This design was run with modified .lib files in place of the original ASAP7 PDK's. Gate delays, capacitances and power were changed (see the excerpt below), so these are not the results of the original ASAP7. The PDK's .lef, .gds and wire RC files are unchanged.

`config.mk`:
```
export PLATFORM = asap7
export DESIGN_NAME = hazard_stall_unit
export DESIGN_NICKNAME = d
export VERILOG_FILES = /design/src/rtl/hazard_stall_unit.sv
export SDC_FILE = /design/constraint.sdc
export NUM_CORES = 1
export LEC_CHECK = 0
export BUFFER_PORTS_ARGS = -buffer_cell BUFx2_ASAP7_75t_R
export CAP_MARGIN = 20
export CORE_AREA = 0.5 0.5 4.6 4.8
export CORNER = TC
export CTS_BUF_LIST = BUFx16f_ASAP7_75t_R
export DETAILED_ROUTE_END_ITERATION = 12
export DIE_AREA = 0 0 5.1 5.3
export GPL_TIMING_DRIVEN = 0
export MAX_ROUTING_LAYER = M5
export PLACE_DENSITY = 0.79
export RECOVER_POWER = 25
export SYNTH_ARGS = -nofsm -noshare
export SYNTH_HDL_FRONTEND = slang
export SYNTH_SLANG_ARGS = --single-unit
export TC_NLDM_LIB_FILES = /design/modified/asap7sc7p5t_AO_RVT_TT_nldm_211120.lib /design/modified/asap7sc7p5t_INVBUF_RVT_TT_nldm_220122.lib /design/modified/asap7sc7p5t_OA_RVT_TT_nldm_211120.lib /design/modified/asap7sc7p5t_SIMPLE_RVT_TT_nldm_211120.lib /design/modified/asap7sc7p5t_SEQ_RVT_TT_nldm_220123.lib
```
`constraint.sdc`:
```
# times in ps, capacitances in fF
create_clock -name clk -period 300 [get_ports clk]
set_clock_uncertainty 10 [all_clocks]
set_input_delay 15 -clock clk [delete_from_list [all_inputs] [get_ports clk]]
set_output_delay 15 -clock clk [all_outputs]
set_load 2 [all_outputs]
```
`src/rtl/hazard_stall_unit.sv`:
```
// hazard_stall_unit: load-use stall, MUL/DIV hold and taken-branch flush control.
// Drives PC / IF-ID / ID-EX enables from ID decode and EX-stage status.
//
// Ports:
//   clk, reset            rising-edge clock, synchronous active-high reset
//   ID_rs, ID_rt          source registers of the ID instruction
//   ID_UsesRs/ID_UsesRt   ID instruction actually reads rs / rt
//   ID_IsMulDiv           ID instruction is a multi-cycle MUL/DIV
//   EX_MemRead/RegWrite   EX instruction is a load / writes a register
//   EX_WriteRegister      EX destination register
//   EX_BranchTaken        branch/jump in EX resolved taken
//   PCWrite, IFID_Write   update enables (1 = advance)
//   IFID_Flush            IF/ID loads a NOP
//   IDEX_Bubble           ID/EX loads a NOP
//   EX_Hold, MD_Busy      MUL/DIV occupying EX, pipeline held
//   StallCount/FlushCount optional statistics (HAZ_STATS_EN)
//
// Optional feature macro: HAZ_STATS_EN adds 32-bit stall/flush counters.

module hazard_stall_unit #(
    parameter int MD_LATENCY = 4,
    parameter int REG_AW     = 5
) (
    input  logic              clk,
    input  logic              reset,
    input  logic [REG_AW-1:0] ID_rs,
    input  logic [REG_AW-1:0] ID_rt,
    input  logic              ID_UsesRs,
    input  logic              ID_UsesRt,
    input  logic              ID_IsMulDiv,
    input  logic              EX_MemRead,
    input  logic              EX_RegWrite,
    input  logic [REG_AW-1:0] EX_WriteRegister,
    input  logic              EX_BranchTaken,
    output logic              PCWrite,
    output logic              IFID_Write,
    output logic              IFID_Flush,
    output logic              IDEX_Bubble,
    output logic              EX_Hold,
    output logic              MD_Busy
`ifdef HAZ_STATS_EN
    ,
    output logic [31:0]       StallCount,
    output logic [31:0]       FlushCount
`endif
);

    localparam int CW = $clog2(MD_LATENCY) + 1;
    localparam logic [CW-1:0] MD_INIT = CW'(MD_LATENCY - 1);
    localparam logic [CW-1:0] MD_ONE  = CW'(1);
    localparam bit MD_MULTI = (MD_LATENCY > 1);

    typedef enum logic {
        RUN     = 1'b0,
        MD_WAIT = 1'b1
    } state_t;

    state_t          r_state;
    state_t          w_state_nxt;
    logic [CW-1:0]   r_md_cnt;
    logic [CW-1:0]   w_md_cnt_nxt;

    logic            w_rs_hit;
    logic            w_rt_hit;
    logic            w_lu_haz;
    logic            w_md_arm;

    // x0 is hardwired zero, so a load targeting it never creates a dependency
    assign w_rs_hit = ID_UsesRs && (ID_rs == EX_WriteRegister);
    assign w_rt_hit = ID_UsesRt && (ID_rt == EX_WriteRegister);
    assign w_lu_haz = EX_MemRead && EX_RegWrite &&
                      (EX_WriteRegister != '0) &&
                      (w_rs_hit || w_rt_hit);

    // Only a MUL/DIV that actually issues into EX starts the hold;
    // a stalled or wrong-path one must not.
    assign w_md_arm = MD_MULTI && ID_IsMulDiv &&
                      !EX_BranchTaken && !w_lu_haz;

    // State register
    always_ff @(posedge clk) begin
        if (reset) begin
            r_state  <= RUN;
            r_md_cnt <= '0;
        end else begin
            r_state  <= w_state_nxt;
            r_md_cnt <= w_md_cnt_nxt;
        end
    end

    // Next-state logic
    always_comb begin
        w_state_nxt  = r_state;
        w_md_cnt_nxt = r_md_cnt;
        unique case (r_state)
            RUN: begin
                if (w_md_arm) begin
                    w_state_nxt  = MD_WAIT;
                    w_md_cnt_nxt = MD_INIT;
                end
            end
            MD_WAIT: begin
                w_md_cnt_nxt = r_md_cnt - MD_ONE;
                if (r_md_cnt == MD_ONE) begin
                    w_state_nxt = RUN;
                end
            end
            default: begin
                w_state_nxt  = RUN;
                w_md_cnt_nxt = '0;
            end
        endcase
    end

    // Output logic: MD_WAIT dominates, then branch flush, then load-use
    always_comb begin
        PCWrite     = 1'b1;
        IFID_Write  = 1'b1;
        IFID_Flush  = 1'b0;
        IDEX_Bubble = 1'b0;
        EX_Hold     = 1'b0;
        MD_Busy     = 1'b0;
        unique case (r_state)
            MD_WAIT: begin
                PCWrite    = 1'b0;
                IFID_Write = 1'b0;
                EX_Hold    = 1'b1;
                MD_Busy    = 1'b1;
            end
            RUN: begin
                if (EX_BranchTaken) begin
                    IFID_Flush  = 1'b1;
                    IDEX_Bubble = 1'b1;
                end else if (w_lu_haz) begin
                    PCWrite     = 1'b0;
                    IFID_Write  = 1'b0;
                    IDEX_Bubble = 1'b1;
                end
            end
            default: begin
                PCWrite    = 1'b1;
                IFID_Write = 1'b1;
            end
        endcase
    end

`ifdef HAZ_STATS_EN
    logic [31:0] r_stall_cnt;
    logic [31:0] r_flush_cnt;

    always_ff @(posedge clk) begin
        if (reset) begin
            r_stall_cnt <= '0;
            r_flush_cnt <= '0;
        end else begin
            if (!PCWrite) begin
                r_stall_cnt <= r_stall_cnt + 32'd1;
            end
            if (IFID_Flush) begin
                r_flush_cnt <= r_flush_cnt + 32'd1;
            end
        end
    end

    assign StallCount = r_stall_cnt;
    assign FlushCount = r_flush_cnt;
`endif

endmodule
```
`asap7_excerpts/config.mk`:
```
# Some lines of asap7/config.mk
# A value set with ?= is a default, which the design's own settings replace.
export DONT_USE_CELLS          = *x1p*_ASAP7* *xp*_ASAP7*
export DONT_USE_CELLS          += SDF* ICG*
export IO_PLACER_H             ?= M4
export IO_PLACER_V             ?= M5
export PLACE_DENSITY ?= 0.60
export MIN_ROUTING_LAYER       ?= M2
export MIN_CLK_ROUTING_LAYER   ?= M4
export MAX_ROUTING_LAYER       ?= M7
```
`asap7_excerpts/tech.lef`:
```
# Some lines of asap7/lef/asap7_tech_1x_201209.lef
LAYER M2
  TYPE ROUTING ;
  DIRECTION HORIZONTAL ;
  WIDTH 0.018 ;
  PITCH 0.045 0.036 ;
END M2
LAYER M3
  TYPE ROUTING ;
  DIRECTION VERTICAL ;
  PITCH 0.036 ;
  WIDTH 0.018 ;
END M3
LAYER M4
  TYPE ROUTING ;
  DIRECTION HORIZONTAL ;
  PITCH 0.048 ;
  WIDTH 0.024 ;
END M4
LAYER M5
  TYPE ROUTING ;
  DIRECTION VERTICAL ;
  PITCH 0.048 ;
  WIDTH 0.024 ;
END M5
LAYER M6
  TYPE ROUTING ;
  DIRECTION HORIZONTAL ;
  PITCH 0.064 ;
  WIDTH 0.032 ;
END M6
LAYER M7
  TYPE ROUTING ;
  DIRECTION VERTICAL ;
  PITCH 0.064 ;
  WIDTH 0.032 ;
  TYPE ROUTING ;
  DIRECTION VERTICAL ;
END M7
# Some lines of asap7/lef/asap7sc7p5t_28_R_1x_220121a.lef
SITE asap7sc7p5t
  CLASS CORE ;
  SIZE 0.054 BY 0.270 ;
END asap7sc7p5t
```
`asap7_excerpts/setRC.tcl`:
```
# Some lines of asap7/setRC.tcl
# Resistance in kohm and capacitance in fF, per um of wire. Final timing uses extracted values instead.
set_layer_rc -layer M2 -resistance 4.62311E-02 -capacitance 1.84542E-01
set_layer_rc -layer M3 -resistance 3.63251E-02 -capacitance 1.53955E-01
set_layer_rc -layer M4 -resistance 2.03083E-02 -capacitance 1.89434E-01
set_layer_rc -layer M5 -resistance 1.93005E-02 -capacitance 1.71593E-01
set_layer_rc -layer M6 -resistance 1.18619E-02 -capacitance 1.76146E-01
set_layer_rc -layer M7 -resistance 1.25311E-02 -capacitance 1.47030E-01
set_wire_rc -signal -resistance 3.23151E-02 -capacitance 1.73323E-01
set_wire_rc -clock -resistance 5.13971E-02 -capacitance 1.44549E-01
```
`asap7_excerpts/modified/cells.lib`:
```
/* modified .lib (not the original values) */
/* Excerpt of the modified library that the flow read. It holds, for a selection of cell families,
   the type with the most instances after synthesis (run 1). Some cells of the worst setup path
   after synthesis (run 1) are included. Delay tables are given for some arcs of that path, cut to
   the rows and columns near its slews and loads. Further tables are examples, with their first few
   index points only. Units and nominal conditions, the same in each file, are given once. Other
   cells, attributes and tables are omitted. */
/* /design/modified/asap7sc7p5t_AO_RVT_TT_nldm_211120.lib (modified) */
library (asap7sc7p5t_AO_RVT_TT_nldm_211120) {
  delay_model : table_lookup;
  capacitive_load_unit (1,ff);
  leakage_power_unit : "1pW";
  time_unit : "1ps";
  voltage_unit : "1V";
  nom_voltage : 0.7;
  lu_table_template (delay_template_7x7_x1) {
    variable_1 : input_net_transition;
    variable_2 : total_output_net_capacitance;
  }
  cell (AOI21x1_ASAP7_75t_R) {
    area : 0.11664;
    leakage_power () {
      value : 191.708;
    }
    pin (Y) {
      direction : output;
      function : "(!A1 * !B) + (!A2 * !B)";
      timing () {
        related_pin : "A1";
        timing_sense : negative_unate;
        timing_type : combinational;
        cell_rise (delay_template_7x7_x1) {
          index_1 ("5, 10, 20");
          index_2 ("0.36, 0.72, 1.44");
          values ( \
            "6.57919, 7.80958, 10.1738", \
            "7.58344, 8.80216, 11.1805", \
            "9.08184, 10.549, 13.1919" \
          );
        }
      }
    }
    pin (A1) {
      direction : input;
      capacitance : 1.00127;
      rise_capacitance : 0.988947;
      fall_capacitance : 1.00127;
    }
    pin (A2) {
      direction : input;
      capacitance : 0.86696;
      rise_capacitance : 0.86696;
      fall_capacitance : 0.866219;
    }
    pin (B) {
      direction : input;
      capacitance : 1.02093;
      rise_capacitance : 1.02093;
      fall_capacitance : 1.01916;
    }
  }
}
/* /design/modified/asap7sc7p5t_INVBUF_RVT_TT_nldm_220122.lib (modified) */
library (asap7sc7p5t_INVBUF_RVT_TT_nldm_211120) {
  lu_table_template (delay_template_7x7_x1) {
    variable_1 : input_net_transition;
    variable_2 : total_output_net_capacitance;
  }
  cell (BUFx2_ASAP7_75t_R) {
    area : 0.0729;
    leakage_power () {
      value : 147.34;
    }
    pin (Y) {
      direction : output;
      function : "A";
      timing () {
        related_pin : "A";
        timing_sense : positive_unate;
        timing_type : combinational;
        cell_rise (delay_template_7x7_x1) {
          index_1 ("10, 20");
          index_2 ("1.44, 2.88");
          values ( \
            "15.3399, 18.0009", \
            "17.9882, 20.6672" \
          );
        }
      }
    }
    pin (A) {
      direction : input;
      capacitance : 0.539622;
      rise_capacitance : 0.539622;
      fall_capacitance : 0.539572;
    }
  }
  cell (INVx1_ASAP7_75t_R) {
    area : 0.04374;
    leakage_power () {
      value : 77.7614;
    }
    pin (Y) {
      direction : output;
      function : "!A";
      timing () {
        related_pin : "A";
        timing_sense : negative_unate;
        timing_type : combinational;
        cell_rise (delay_template_7x7_x1) {
          index_1 ("5, 10");
          index_2 ("0.72, 1.44, 2.88");
          values ( \
            "6.76901, 9.64443, 15.264", \
            "8.52537, 11.3836, 16.9666" \
          );
        }
      }
    }
    pin (A) {
      direction : input;
      capacitance : 0.644725;
      rise_capacitance : 0.644725;
      fall_capacitance : 0.644433;
    }
  }
}
/* /design/modified/asap7sc7p5t_OA_RVT_TT_nldm_211120.lib (modified) */
library (asap7sc7p5t_OA_RVT_TT_nldm_211120) {
  lu_table_template (delay_template_7x7_x1) {
    variable_1 : input_net_transition;
    variable_2 : total_output_net_capacitance;
  }
  power_lut_template (power_template_7x7_x1) {
    variable_1 : input_transition_time;
    variable_2 : total_output_net_capacitance;
  }
  cell (OA21x2_ASAP7_75t_R) {
    area : 0.10206;
    leakage_power () {
      value : 245.394;
    }
    pin (Y) {
      direction : output;
      function : "(A1 * B) + (A2 * B)";
      timing () {
        related_pin : "A2";
        timing_sense : positive_unate;
        timing_type : combinational;
        cell_rise (delay_template_7x7_x1) {
          index_1 ("10, 20, 40");
          index_2 ("1.44, 2.88");
          values ( \
            "19.9826, 23.3258", \
            "22.8242, 26.1979", \
            "27.7167, 31.1367" \
          );
        }
      }
      internal_power () {
        related_pin : "B";
        when : "(!A1 * A2)";
        rise_power (power_template_7x7_x1) {
          index_1 ("5, 10, 20");
          index_2 ("1.44, 2.88");
          values ( \
            "0.123575, 0.129547", \
            "0.120941, 0.126732", \
            "0.117963, 0.120645" \
          );
        }
      }
    }
    pin (A1) {
      direction : input;
      capacitance : 0.499216;
      rise_capacitance : 0.49243;
      fall_capacitance : 0.499216;
    }
    pin (A2) {
      direction : input;
      capacitance : 0.526402;
      rise_capacitance : 0.525532;
      fall_capacitance : 0.526402;
    }
    pin (B) {
      direction : input;
      capacitance : 0.515389;
      rise_capacitance : 0.515389;
      fall_capacitance : 0.5086;
    }
  }
}
/* /design/modified/asap7sc7p5t_SIMPLE_RVT_TT_nldm_211120.lib (modified) */
library (asap7sc7p5t_SIMPLE_RVT_TT_nldm_211120) {
  lu_table_template (delay_template_7x7_x1) {
    variable_1 : input_net_transition;
    variable_2 : total_output_net_capacitance;
  }
  power_lut_template (power_template_7x7_x1) {
    variable_1 : input_transition_time;
    variable_2 : total_output_net_capacitance;
  }
  cell (AND3x2_ASAP7_75t_R) {
    area : 0.10206;
    pin (Y) {
      direction : output;
      function : "(A * B * C)";
      timing () {
        related_pin : "C";
        timing_sense : positive_unate;
        timing_type : combinational;
        cell_fall (delay_template_7x7_x1) {
          index_1 ("10, 20, 40");
          index_2 ("1.44, 2.88, 5.76");
          values ( \
            "23.5813, 27.1644, 33.4018", \
            "28.1078, 31.6783, 37.9654", \
            "35.8354, 39.4869, 45.7963" \
          );
        }
      }
    }
    pin (A) {
      direction : input;
      capacitance : 0.56684;
      rise_capacitance : 0.565599;
      fall_capacitance : 0.56684;
    }
    pin (B) {
      direction : input;
      capacitance : 0.528773;
      rise_capacitance : 0.528773;
      fall_capacitance : 0.517794;
    }
    pin (C) {
      direction : input;
      capacitance : 0.560749;
      rise_capacitance : 0.560749;
      fall_capacitance : 0.548991;
    }
  }
  cell (AND4x1_ASAP7_75t_R) {
    area : 0.10206;
    leakage_power () {
      value : 109.632;
    }
    pin (Y) {
      direction : output;
      function : "(A * B * C * D)";
    }
    pin (A) {
      direction : input;
      capacitance : 0.570835;
      rise_capacitance : 0.569724;
      fall_capacitance : 0.570835;
    }
    pin (B) {
      direction : input;
      capacitance : 0.53042;
      rise_capacitance : 0.53042;
      fall_capacitance : 0.519522;
    }
    pin (C) {
      direction : input;
      capacitance : 0.527332;
      rise_capacitance : 0.527332;
      fall_capacitance : 0.514646;
    }
    pin (D) {
      direction : input;
      capacitance : 0.545068;
      rise_capacitance : 0.545068;
      fall_capacitance : 0.53261;
    }
  }
  cell (NAND2x1_ASAP7_75t_R) {
    area : 0.08748;
    leakage_power () {
      value : 110.395;
    }
    pin (Y) {
      direction : output;
      function : "(!A) + (!B)";
      timing () {
        related_pin : "B";
        timing_sense : negative_unate;
        timing_type : combinational;
        cell_rise (delay_template_7x7_x1) {
          index_1 ("10, 20");
          index_2 ("0.72, 1.44");
          values ( \
            "11.6863, 15.1439", \
            "15.3047, 19.2969" \
          );
        }
      }
    }
    pin (A) {
      direction : input;
      capacitance : 0.901067;
      rise_capacitance : 0.901067;
      fall_capacitance : 0.868114;
    }
    pin (B) {
      direction : input;
      capacitance : 0.901201;
      rise_capacitance : 0.899847;
      fall_capacitance : 0.901201;
    }
  }
  cell (NOR3x1_ASAP7_75t_R) {
    area : 0.16038;
    leakage_power () {
      value : 104.928;
    }
    pin (Y) {
      direction : output;
      function : "(!A * !B * !C)";
      timing () {
        related_pin : "A";
        timing_sense : negative_unate;
        timing_type : combinational;
        cell_rise (delay_template_7x7_x1) {
          index_1 ("5, 10, 20");
          index_2 ("0.72, 1.44");
          values ( \
            "9.89642, 13.1232", \
            "11.3509, 14.6672", \
            "13.9395, 17.7531" \
          );
        }
      }
    }
    pin (A) {
      direction : input;
      capacitance : 1.10531;
      rise_capacitance : 1.10531;
      fall_capacitance : 1.10272;
    }
    pin (B) {
      direction : input;
      capacitance : 1.0737;
      rise_capacitance : 1.03065;
      fall_capacitance : 1.0737;
    }
    pin (C) {
      direction : input;
      capacitance : 1.03757;
      rise_capacitance : 0.989982;
      fall_capacitance : 1.03757;
    }
  }
  cell (OR5x1_ASAP7_75t_R) {
    area : 0.11664;
    leakage_power () {
      value : 125.988;
    }
    pin (Y) {
      direction : output;
      function : "(A) + (B) + (C) + (D) + (E)";
      timing () {
        related_pin : "E";
        timing_sense : positive_unate;
        timing_type : combinational;
        cell_fall (delay_template_7x7_x1) {
          index_1 ("5, 10, 20");
          index_2 ("0.72, 1.44");
          values ( \
            "57.6938, 63.482", \
            "59.0932, 64.8348", \
            "61.4868, 67.2349" \
          );
        }
      }
    }
    pin (A) {
      direction : input;
      capacitance : 0.521828;
      rise_capacitance : 0.521828;
      fall_capacitance : 0.52045;
    }
    pin (B) {
      direction : input;
      capacitance : 0.474364;
      rise_capacitance : 0.462738;
      fall_capacitance : 0.474364;
    }
    pin (C) {
      direction : input;
      capacitance : 0.472686;
      rise_capacitance : 0.460727;
      fall_capacitance : 0.472686;
    }
    pin (D) {
      direction : input;
      capacitance : 0.473322;
      rise_capacitance : 0.461611;
      fall_capacitance : 0.473322;
    }
    pin (E) {
      direction : input;
      capacitance : 0.511003;
      rise_capacitance : 0.498444;
      fall_capacitance : 0.511003;
    }
  }
  cell (XNOR2x2_ASAP7_75t_R) {
    area : 0.16038;
    leakage_power () {
      value : 376.094;
    }
    pin (Y) {
      direction : output;
      function : "(A * B) + (!A * !B)";
      timing () {
        related_pin : "A";
        timing_sense : positive_unate;
        timing_type : combinational;
        when : "B";
        cell_rise (delay_template_7x7_x1) {
          index_1 ("5, 10, 20");
          index_2 ("1.44, 2.88");
          values ( \
            "20.3331, 23.7646", \
            "21.4052, 24.8363", \
            "23.4927, 26.9123" \
          );
        }
      }
      internal_power () {
        related_pin : "B";
        when : "!A";
        rise_power (power_template_7x7_x1) {
          index_1 ("5, 10, 20");
          index_2 ("1.44, 2.88");
          values ( \
            "0.470103, 0.477628", \
            "0.466303, 0.473515", \
            "0.460706, 0.467918" \
          );
        }
      }
    }
    pin (A) {
      direction : input;
      capacitance : 0.855936;
      rise_capacitance : 0.852186;
      fall_capacitance : 0.855936;
    }
    pin (B) {
      direction : input;
      capacitance : 0.827506;
      rise_capacitance : 0.827506;
      fall_capacitance : 0.735478;
    }
  }
}
/* /design/modified/asap7sc7p5t_SEQ_RVT_TT_nldm_220123.lib (modified) */
library (asap7sc7p5t_SEQ_RVT_TT_nldm_220123) {
  lu_table_template (delay_template_7x7) {
    variable_1 : input_net_transition;
    variable_2 : total_output_net_capacitance;
  }
  power_lut_template (passive_power_template_7x1) {
    variable_1 : input_transition_time;
  }
  cell (DFFHQNx1_ASAP7_75t_R) {
    area : 0.2916;
    leakage_power () {
      value : 307.848;
    }
    pin (QN) {
      direction : output;
      function : "IQN";
      timing () {
        related_pin : "CLK";
        timing_sense : non_unate;
        timing_type : rising_edge;
        cell_rise (delay_template_7x7) {
          index_1 ("5, 10, 20");
          index_2 ("0.72, 1.44");
          values ( \
            "38.915, 42.9596", \
            "40.3474, 44.3965", \
            "43.0518, 47.102" \
          );
        }
      }
    }
    pin (CLK) {
      direction : input;
      capacitance : 0.579178;
      rise_capacitance : 0.57885;
      fall_capacitance : 0.579178;
      internal_power () {
        when : "(!D * !QN)";
        fall_power (passive_power_template_7x1) {
          index_1 ("5, 10, 20");
          values ( \
            "0.52793, 0.524773, 0.519346" \
          );
        }
      }
    }
    pin (D) {
      direction : input;
      capacitance : 0.681763;
      rise_capacitance : 0.681763;
      fall_capacitance : 0.677961;
    }
    ff (IQN,IQNN) {
      clocked_on : "CLK";
      next_state : "!D";
    }
  }
}
```
# results with the modified .lib
Use of the excerpt's cells after synthesis (run 1)
{ "synth_cell_usage": {"columns": ["lib_cell", "count", "area_um2"], "rows": [
  ["XNOR2x2", 10, 1.604],
  ["OA21x2", 6, 0.612],
  ["DFFHQNx1", 4, 1.166],
  ["NAND2x1", 4, 0.350],
  ["INVx1", 4, 0.175],
  ["AND4x1", 3, 0.306],
  ["BUFx2", 3, 0.219],
  ["AOI21x1", 2, 0.233],
  ["NOR3x1", 1, 0.160],
  ["OR5x1", 1, 0.117],
  ["AND3x2", 1, 0.102],
  ["types not in the excerpt (9)", 11, 1.108],
  ["all cells", 50, 6.153]
]} }

Cell delays on the worst setup path before layout (run 1)
No wires, ideal clock.
{ "synth_launch": {"path_kind": "in2out", "port_arrival_ps": 15.0} }
{ "synth_arcs": {"columns": ["lib_cell", "pins", "edge_in_out", "input_slew_ps", "fanout", "load_fF", "arc_delay_ps", "out_arrival_ps"], "rows": [
  ["OR5x1", "E to Y", "fall to fall", 0.0, 1, 0.55, 54.9, 69.9],
  ["AND3x2", "C to Y", "fall to fall", 18.9, 3, 2.30, 29.8, 99.7],
  ["NAND2x1", "B to Y", "fall to rise", 14.4, 2, 1.39, 16.7, 116.4],
  ["OA21x2", "A2 to Y", "rise to rise", 22.9, 2, 2.54, 26.1, 142.5],
  ["BUFx2", "A to Y", "rise to rise", 15.4, 1, 2.00, 17.8, 160.3]
]} }
{ "synth_capture": {"arrival_ps": 160.3, "required_time_ps": 275.0, "setup_slack_ps": 114.7} }

# results with the modified .lib
==> impl_metrics.env, run 1 <==
export IMPL_status="finished, final reports clean"
export IMPL_layout_min_cycle_time_ps=223
export IMPL_post_synth_main_area_contributors="XNOR2x2 (26%), DFFHQNx1 (19%), OA21x2 (10%), NAND2x1 (5.7%), AND4x1 (5.0%)"
export IMPL_synth_ff_latch_count=4
export IMPL_synthFlopType="DFFHQNx1"
export IMPL_final_antenna_net_count=0
export IMPL_syn_nets=73
export IMPL_crit_path_start_kind="primary input"
export IMPL_power_w=0.000114
export IMPL_floorplan_die_height_um=5.30
export IMPL_clock_sinks=4
export IMPL_numCtsBuffers=3
export IMPL_design_portCount=29
export IMPL_clock_edge_transition_at_the_registers_on_the_reported_setup_and_hold_paths_ps=5
export IMPL_tritoncts="built"
export IMPL_drive_above_1_share_pct=69.1
export IMPL_io_buffer_count=28
export IMPL_list_of_most_frequent_post_synthesis_cells="XNOR2x2 (10), OA21x2 (6), DFFHQNx1 (4), INVx1 (4), NAND2x1 (4)"
export IMPL_globalplace_congestion=0.585
export IMPL_finalSetupViolations=0
export IMPL_wirelength_m2_um=43
export IMPL_cellInternalPower_w=0.0000899
export IMPL_synth_top_cell_by_area="XNOR2x2"
export IMPL_worst_ir_drop_vdd_mv=4.30
export IMPL_drtPass1Iterations=1
export IMPL_timing_hold_ws_ps=7.06
export IMPL_cp_required_ps=275
export IMPL_synth_sequential_area_ratio_pct=19.0
export IMPL_final_setup_tns_ps=0
export IMPL_overall_die_width_um=5.10
export IMPL_remaining_drc_errors=0
export IMPL_slew_limit_headroom_pct=87.2
export IMPL_delay_of_the_slowest_cell_on_the_worst_path_ps=59
export IMPL_viasPerCell=4.97
export IMPL_dp_slack_ps=82.7
export IMPL_main_combinational_cell_family_by_area_after_synthesis="XOR/XNOR gates"
export IMPL_postSynth_asyncResetShare_pct=0
export IMPL_route_top_layer_used="M5"
export IMPL_cts_root_buf="BUFx16f"
export IMPL_finish_utilization_pct=61.0
export IMPL_flop_pwr_share_pct=15.9
export IMPL_first_global_vias=594
export IMPL_cpLargestDelayFamily="simple AND/OR/NAND/NOR gates"
export IMPL_synthAdderAreaFrac_pct=0
export IMPL_layout_area_overhead_vs_synth_pct=62.6
export IMPL_dr_wl_cell_um=1.11
export IMPL_global_route_overflow_total=0
export IMPL_worstPathArrival_ps=198
export IMPL_synthDominantCellAreaShare_pct=26.1
export IMPL_timing_worst_slew_pin_value_ps=40.8
export IMPL_die_outline_area_um2=27.0
export IMPL_insertedDiodeCount=0
export IMPL_setup_slack_ps=77.3
export IMPL_critPathSlowestCell="OR5x1"
export IMPL_via_count=552
export IMPL_worst_setup_path_type="primary input to primary output"
export IMPL_syn_area_per_cell_um2=0.123
export IMPL_synth_area_um2=6.15
export IMPL_clock_path_buffers=2
export IMPL_synth_compound_area_share_pct=19.2
export IMPL_cts_htree_levels=1
export IMPL_wl_m3_um=58
export IMPL_grt_start_max_net_pins=11
export IMPL_cp_end_kind="primary output"
export IMPL_ys_warnings_count=1
export IMPL_timing_hold_worst_class="primary input to register"
export IMPL_rows=15
export IMPL_count_of_mapped_cells_out_of_synthesis=50
export IMPL_critical_path_n_buffers_inverters=3
export IMPL_worst_skew_pair_later_pin_latency_ps=27
export IMPL_grt_pass1_wl_um=213
export IMPL_power_share_combinational_pct=21.5
export IMPL_post_cts_resized=0
export IMPL_hold_viol_final=0
export IMPL_sw_frac_of_total_pct=21.3
export IMPL_synthMostInstantiatedCell="XNOR2x2"
export IMPL_total_leakage_power_nw=10.9
export IMPL_crit_chain="BUFx2 > OR5x1 > AND3x1 > NAND2x1 > OA21x2 > BUFx2 > BUFx2"
export IMPL_floorplan_initialDensity_pct=37.5
export IMPL_cellPowerDensity_mw_per_mm2=11400
export IMPL_post_dp_hpwl_um=107
export IMPL_fillCellCount=97
export IMPL_max_clock_freq_ghz=4.49
export IMPL_share_clk_of_total_power_pct=62.5
export IMPL_synthSimpleGateAreaFrac_pct=24.2
export IMPL_critical_path_peak_fanout=3
export IMPL_nNetsFinal=106
export IMPL_core_region_area_um2=16.4
export IMPL_drt_initial_drc_count=0
export IMPL_synth_xor_xnor_area_share_pct=28.9
export IMPL_critPathMostFrequentCell="BUFx2"
export IMPL_totalWireLength_um=123
export IMPL_route_m4_wl_um=11
export IMPL_ys_types=20
export IMPL_maxSlewViolCount=0
export IMPL_total_switching_power_w=0.0000243
export IMPL_grt_setup_unrepaired="no"
export IMPL_grt_use_total_pct=8.65
export IMPL_maxCapViolations=0
export IMPL_cts_hold_buf=0
export IMPL_min_period_over_period_pct=74.2
export IMPL_cts_post_setup_buffers_inserted=0
-- state kept, by name (all words and copies together) (netlist names) --
register,count
r_md_cnt,3
r_state,1
-- layout make-up --
class                      count  area [um2]  area share [%]
multi-input combinational     37        4.43            44.3
buffer                         4       0.292            2.92
inverter                       5       0.233            2.33
sequential                     4        1.17            11.7
tap                           30       0.875            8.75
clock buffer                   3       0.962            9.62
timing repair buffer          28        2.04            20.4
-- tightest hold or removal path: cells and delay by family --
family                 cells  cell delay, ps
AOI/OAI and AO/OA          1              17
buffers and inverters      2              21
-- cell usage in the layout (no fill, tap or decap), drive strengths merged, types with 2 or more instances in the layout --
master  instances
BUF            35
AND3            3
DFFHQN          4
AND4            3
INV             5
AOI21           2
AND2            2
XNOR2          11
NAND2           4
OA21            6
-- kinds of logic after synthesis --
| group | after synthesis |
|---|---|
| AO/OA/AOI/OAI | 11 |
| buffers and inverters | 9 |
| AND/OR/NAND/NOR | 15 |
| flip-flops | 4 |
| XOR/XNOR | 11 |
-- layer usage --
layer	global-route usage (%)	vias up
M5	4.33	0
M2	12.3	269
M3	12.7	38
M4	3.36	14
M1	-	231
M7	-	-
M6	-	0
-- path summary, 6_finish.rpt --
check	start	to	slack, ps	cells after the start
worst min-delay path	reset	r_md_cnt[2]	7	3
worst max-delay path	EX_WriteRegister[4]	PCWrite	77	7
worst max register to register	r_state	r_md_cnt[2]	109	6
worst min register to register	r_md_cnt[1]	r_md_cnt[1]	61	2
-- stage by stage --
step	instances	area, um2
finish	111	10.0
detailed placement	108	9.07
floorplan	50	6.15
CTS	111	10.0
global route	111	10.0
global placement	108	9.07
-- power groups by stage --
stage          combinational (W)   clock, W  sequential, W
5_1_grt                0.0000257  0.0000729      0.0000183
3_3_place_gp           0.0000244          0      0.0000184
4_1_cts                0.0000249  0.0000719      0.0000182
6_report               0.0000246  0.0000714      0.0000182
3_5_place_dp           0.0000248          0      0.0000184
2_1_floorplan          0.0000166          0      0.0000181
No activity file was read; power rests on OpenSTA's default activity.
==> run 2: changes to the inputs <==
==> constraint.sdc (replaced) <==
# times in ps, capacitances in fF
create_clock -name clk -period 210 [get_ports clk]
set_clock_uncertainty 10 [all_clocks]
set_input_delay 10.5 -clock clk [delete_from_list [all_inputs] [get_ports clk]]
set_output_delay 10.5 -clock clk [all_outputs]
set_load 2 [all_outputs]
# results with the modified .lib
==> run 2 against run 1 <==
Cell count unchanged. Largest cell class unchanged. Via count increased by 1.1%. Sequential cell count unchanged. Setup slack got worse by 73 ps. Sequential share of layout area decreased by 0.23 points. Cell area increased by 2.0%. Total power increased by 43%. Routed wire length increased by 5.7%. Utilization increased by 1.2 points. Highest routed layer unchanged. Sequential power increased by 43%.
==> impl_metrics.env, run 2 (synthesized netlist as in run 1, its figures left out) <==
export IMPL_status="finished, final reports clean"
export IMPL_floorplan_initialDensity_pct=37.5
export IMPL_rows=15
export IMPL_numCtsBuffers=3
export IMPL_sw_frac_of_total_pct=21.4
export IMPL_worst_setup_path_type="primary input to primary output"
export IMPL_wl_m3_um=62
export IMPL_cts_htree_levels=1
export IMPL_timing_hold_worst_class="primary input to register"
export IMPL_grt_start_max_net_pins=11
export IMPL_maxSlewViolCount=0
export IMPL_cp_required_ps=190
export IMPL_crit_path_start_kind="primary input"
export IMPL_grt_use_total_pct=8.65
export IMPL_route_m4_wl_um=13
export IMPL_hp_start="reset"
export IMPL_timing_worst_slew_pin_value_ps=40.9
export IMPL_layout_commonest_cell="BUFx2"
export IMPL_total_leakage_power_nw=11.2
export IMPL_cts_root_buf="BUFx16f"
export IMPL_share_clk_of_total_power_pct=62.3
export IMPL_post_dp_hpwl_um=107
export IMPL_clock_path_buffers=2
export IMPL_remaining_drc_errors=0
export IMPL_dp_slack_ps=1.73
export IMPL_final_antenna_net_count=0
export IMPL_grt_pass1_wl_um=213
export IMPL_worstPathArrival_ps=185
export IMPL_global_route_overflow_total=0
export IMPL_critPathSlowestCell="OR5x1"
export IMPL_fillCellCount=96
export IMPL_worst_hold_path_endpoint="r_md_cnt[2]"
export IMPL_finish_utilization_pct=62.2
export IMPL_core_region_area_um2=16.4
export IMPL_drive_above_1_share_pct=71.6
export IMPL_layout_common_cells="BUFx2 (30), XNOR2x2 (10), OA21x2 (6)"
export IMPL_timing_hold_ws_ps=2.19
export IMPL_floorplan_die_height_um=5.30
export IMPL_setup_reg_to_reg_worst_slack_ps=17
export IMPL_crit_chain="BUFx2 > OR5x1 > AND3x4 > NAND2x2 > BUFx3 > AOI21x1 > BUFx2"
export IMPL_tritoncts="built"
export IMPL_first_global_vias=594
export IMPL_overall_die_width_um=5.10
export IMPL_wirelength_m2_um=46
export IMPL_total_switching_power_w=0.0000351
export IMPL_design_portCount=29
export IMPL_die_outline_area_um2=27.0
export IMPL_clock_edge_transition_at_the_registers_on_the_reported_setup_and_hold_paths_ps=5
export IMPL_hold_viol_final=0
export IMPL_flop_pwr_share_pct=15.9
export IMPL_final_setup_tns_ps=0
export IMPL_critical_path_peak_fanout=3
export IMPL_worst_ir_drop_vdd_mv=6.14
export IMPL_io_buffer_count=28
export IMPL_layout_area_overhead_vs_synth_pct=65.9
export IMPL_worst_skew_pair_later_pin_latency_ps=27
export IMPL_cp_end_kind="primary output"
export IMPL_globalplace_congestion=0.585
export IMPL_cts_hold_buf=0
export IMPL_registers_top_by_ff_count="r_md_cnt"
export IMPL_insertedDiodeCount=0
export IMPL_worst_r2r_endpoint="r_md_cnt[2]"
export IMPL_power_share_combinational_pct=21.8
export IMPL_nNetsFinal=106
export IMPL_biggestRegsByFlops="r_md_cnt x3, r_state x1"
export IMPL_layout_min_cycle_time_ps=206
export IMPL_dr_wl_cell_um=1.17
export IMPL_timing_rr_start="r_state"
export IMPL_finalSetupViolations=0
export IMPL_hold_depth=3
export IMPL_slew_limit_headroom_pct=87.2
export IMPL_via_count=558
export IMPL_largest_reg_flops=3
export IMPL_clock_sinks=4
export IMPL_max_clock_freq_ghz=4.86
export IMPL_cellPowerDensity_mw_per_mm2=16000
export IMPL_drt_initial_drc_count=4
export IMPL_delay_of_the_slowest_cell_on_the_worst_path_ps=64
export IMPL_maxCapViolations=0
export IMPL_viasPerCell=5.03
export IMPL_min_period_over_period_pct=98.0
export IMPL_critPathMostFrequentCell="BUFx2"
export IMPL_totalWireLength_um=130
export IMPL_route_top_layer_used="M5"
export IMPL_drtPass1Iterations=2
export IMPL_setup_slack_ps=4.18
export IMPL_r2r_worst_path_cells=6
export IMPL_cellInternalPower_w=0.000129
run 2: cell count changes in the layout (fill, tap and decap cells not counted):
cell     delta
AND3x1      -1
AND3x4      +1
BUFx2       -2
BUFx3       +2
NAND2x1     -1
NAND2x2     +1
run 2: worst max-delay path by stage:
stage	slack, ps	endpoint	cells after the start	startpoint
floorplan	28	r_md_cnt[2]	6	r_state
global placement	3	PCWrite	8	EX_WriteRegister[4]
detailed placement	2	PCWrite	8	EX_WriteRegister[4]
CTS	1	PCWrite	8	EX_WriteRegister[4]
global route	-0.9	IDEX_Bubble	7	EX_WriteRegister[0]
finish	4	IDEX_Bubble	7	EX_WriteRegister[0]
run 2: final cells by class:
cell class / count / area [um2] / area share, %
Multi-Input combinational cell: 37 / 4.61 / 45.1
Timing Repair Buffer: 29 / 2.14 / 21.0
Sequential cell: 4 / 1.17 / 11.4
Clock buffer: 3 / 0.962 / 9.43
Tap cell: 30 / 0.875 / 8.57
Inverter: 5 / 0.233 / 2.29
Buffer: 3 / 0.219 / 2.14
run 2: through the flow:
step	area (um2)	total power, W	cells
final	10.2	0.000164	111
after global routing	10.2	0.000168	111
after CTS	10.0	0.000164	111
after detailed placement	9.07	0.0000617	108
after global placement	9.07	0.0000611	108
after floorplan	6.15	0.0000496	50
run 2: power groups by stage:
| stage | sequential (W) | combinational [W] | clock, W |
|---|---|---|---|
| after floorplan | 0.0000259 | 0.0000237 | 0 |
| after global placement | 0.0000262 | 0.0000349 | 0 |
| after detailed placement | 0.0000263 | 0.0000354 | 0 |
| after CTS | 0.0000260 | 0.0000355 | 0.000103 |
| after global routing | 0.0000262 | 0.0000374 | 0.000104 |
| final | 0.0000260 | 0.0000357 | 0.000102 |
run 2: per-layer routing:
metal  track usage, %  vias to the layer above
M1                  -                      231
M2               12.3                      271
M3               12.7                       43
M4               3.36                       13
M5               4.33                        0
M6                  -                        0
M7                  -                        -
run 2: worst max-delay path, delay by kind of cell:
family / cells / cell delay, ps
simple gates: 3 / 118
compound gates: 1 / 7
buf+inv: 3 / 49
run 2: what timing repair did:
item | CTS | global route
gates resized for setup | 0 | 3
endpoints found under the setup margin | 0 | 1
setup buffers | 0 | 1
==> run 3: changes to the inputs <==
--- a/config.mk
+++ b/config.mk
@@ -9,7 +9,7 @@
 export CAP_MARGIN = 20
 export CORE_AREA = 0.5 0.5 4.6 4.8
 export CORNER = TC
-export CTS_BUF_LIST = BUFx16f_ASAP7_75t_R
+export CTS_BUF_LIST = BUFx8_ASAP7_75t_R
 export DETAILED_ROUTE_END_ITERATION = 12
 export DIE_AREA = 0 0 5.1 5.3
 export GPL_TIMING_DRIVEN = 0
==> constraint.sdc (replaced) <==
# times in ps, capacitances in fF
create_clock -name clk -period 205 [get_ports clk]
set_clock_uncertainty 10 [all_clocks]
set_input_delay 10.25 -clock clk [delete_from_list [all_inputs] [get_ports clk]]
set_output_delay 10.25 -clock clk [all_outputs]
set_load 2 [all_outputs]
# results with the modified .lib
==> run 3 against run 2 <==
Critical path depth stayed put. Cell count rose by 3.6%. Utilization rose by 2.7 points. Worst hold slack improved by 5.9 ps. Critical endpoint is now PCWrite. Largest cell class unchanged. Largest power group unchanged.
==> impl_metrics.env, run 3 (synthesized netlist as in run 1, its figures left out) <==
export IMPL_status="finished, final reports clean"
export IMPL_final_antenna_net_count=0
export IMPL_place_area_um2=9.07
export IMPL_drtPass1Iterations=1
export IMPL_critical_path_n_buffers_inverters=3
export IMPL_floorplan_initialDensity_pct=37.5
export IMPL_layout_area_overhead_vs_synth_pct=73.0
export IMPL_core_region_area_um2=16.4
export IMPL_tritoncts="built"
export IMPL_critical_path_peak_fanout=3
export IMPL_cts_htree_levels=1
export IMPL_worst_setup_path_type="primary input to primary output"
export IMPL_rows=15
export IMPL_dr_wl_cell_um=1.07
export IMPL_totalWireLength_um=123
export IMPL_final_setup_tns_ps=0
export IMPL_maxCapViolations=0
export IMPL_floorplan_die_height_um=5.30
export IMPL_design_portCount=29
export IMPL_timing_hold_worst_class="primary input to register"
export IMPL_nNetsFinal=110
export IMPL_cts_root_buf="BUFx8"
export IMPL_worstPathArrival_ps=184
export IMPL_crit_path_start_kind="primary input"
export IMPL_first_global_vias=594
export IMPL_drt_initial_drc_count=0
export IMPL_cellPowerDensity_mw_per_mm2=11400
export IMPL_hold_viol_final=0
export IMPL_timing_worst_slew_pin_value_ps=41.5
export IMPL_final_cell_area_um2=10.6
export IMPL_critPathSlowestCell="OR5x1"
export IMPL_numCtsBuffers=3
export IMPL_grt_start_max_net_pins=11
export IMPL_grt_pass1_wl_um=209
export IMPL_layout_common_cells="BUFx2 (26), XNOR2x2 (10), BUFx3 (6), OA21x2 (6)"
export IMPL_via_count=579
export IMPL_clock_edge_transition_at_the_registers_on_the_reported_setup_and_hold_paths_ps=7
export IMPL_global_route_overflow_total=0
export IMPL_post_dp_hpwl_um=107
export IMPL_layout_commonest_cell="BUFx2"
export IMPL_biggestRegsByFlops="r_md_cnt x3, r_state x1"
export IMPL_power_w=0.000121
export IMPL_drive_above_1_share_pct=72.9
export IMPL_crit_chain="BUFx12f > OR5x1 > AND3x4 > NAND2x2 > OA21x2 > BUFx3 > BUFx6f"
export IMPL_globalplace_congestion=0.585
export IMPL_overall_die_width_um=5.10
export IMPL_r2r_worst_path_cells=6
export IMPL_remaining_drc_errors=0
export IMPL_io_buffer_count=28
export IMPL_clock_path_buffers=2
export IMPL_cp_end_kind="primary output"
export IMPL_slew_limit_headroom_pct=87.0
export IMPL_layout_min_cycle_time_ps=204
export IMPL_clock_sinks=4
export IMPL_critical_path_cell_count=7
export IMPL_grt_setup_unrepaired="yes"
export IMPL_largest_reg_flops=3
export IMPL_total_leakage_power_nw=12.1
export IMPL_min_period_over_period_pct=99.6
export IMPL_die_outline_area_um2=27.0
export IMPL_cpLargestDelayFamily="simple AND/OR/NAND/NOR gates"
export IMPL_worst_skew_pair_later_pin_latency_ps=33
export IMPL_grt_use_total_pct=8.49
export IMPL_hold_depth=4
export IMPL_finalSetupViolations=0
export IMPL_maxSlewViolCount=0
export IMPL_cp_required_ps=185
export IMPL_max_clock_freq_ghz=4.90
export IMPL_delay_of_the_slowest_cell_on_the_worst_path_ps=61
export IMPL_registers_top_by_ff_count="r_md_cnt"
export IMPL_viasPerCell=5.03
export IMPL_worst_ir_drop_vdd_mv=3.00
export IMPL_insertedDiodeCount=0
run 3: cell count changes in the layout (fill, tap and decap cells not counted):
cell	previous run	this run
BUFx6f	0	2
BUFx12f	0	2
BUFx16f	3	0
BUFx8	0	3
BUFx3	2	6
BUFx2	30	26
run 3: per-stage QoR:
stage	hold WS, ps	setup WS [ps]	std cells	utilization [%]
2_1_floorplan	14.2	23.0	50	-
3_3_place_gp	29.7	-2.00	108	55.3
3_5_place_dp	30.4	-2.77	108	55.3
4_1_cts	8.12	1.44	113	59.8
5_1_grt	9.94	-3.79	115	64.9
6_report	8.09	0.915	115	64.9
run 3: final timing paths:
kind,from,to,slack [ps]
hold reg to reg,r_md_cnt[1],r_md_cnt[1],61
hold / removal,reset,r_md_cnt[2],8
setup / recovery,EX_WriteRegister[0],PCWrite,0.9
setup reg to reg,r_state,r_md_cnt[2],19
run 3: layout make-up:
cell class	count	area (um2)
Multi-Input combinational cell	37	4.61
Buffer	4	0.321
Inverter	5	0.233
Tap cell	30	0.875
Fill cell	91	5.76
Timing Repair Buffer	32	2.92
Clock buffer	3	0.525
Sequential cell	4	1.17
run 3: power by group:
| group | internal [W] | switching, W | total (W) |
|---|---|---|---|
| sequential | 0.0000242 | 0.00000235 | 0.0000266 |
| combinational | 0.0000257 | 0.0000150 | 0.0000407 |
| clock | 0.0000419 | 0.0000118 | 0.0000537 |
run 3: repair_timing:
item,CTS,global route
pin swaps,2,4
setup endpoints to repair,1,1
cloned,0,0
gates resized for setup,1,16
hold buffers,1,0
endpoints found under the hold margin,1,0
setup buffers,1,2
run 3: worst reg2reg max path, stage delays in order (launching register included):
cell and delay [ps]:
DFFHQNx1 39, BUFx3 23, INVx2 16, AND3x1 38, NOR3x1 18, AO21x1 19
OA21x2 21
run 3: layer usage:
layer  global-route usage, %  wire length (um)  vias to the layer above  share of wire (%)
M1                         -                 -                      239                  -
M2                      12.1                41                      282                 33
M3                      12.1                57                       44                 46
M4                      3.72                14                       14                 11
M5                      4.33                 9                        0                7.3
M6                         -                 0                        0                  0
M7                         -                 0                        -                  0
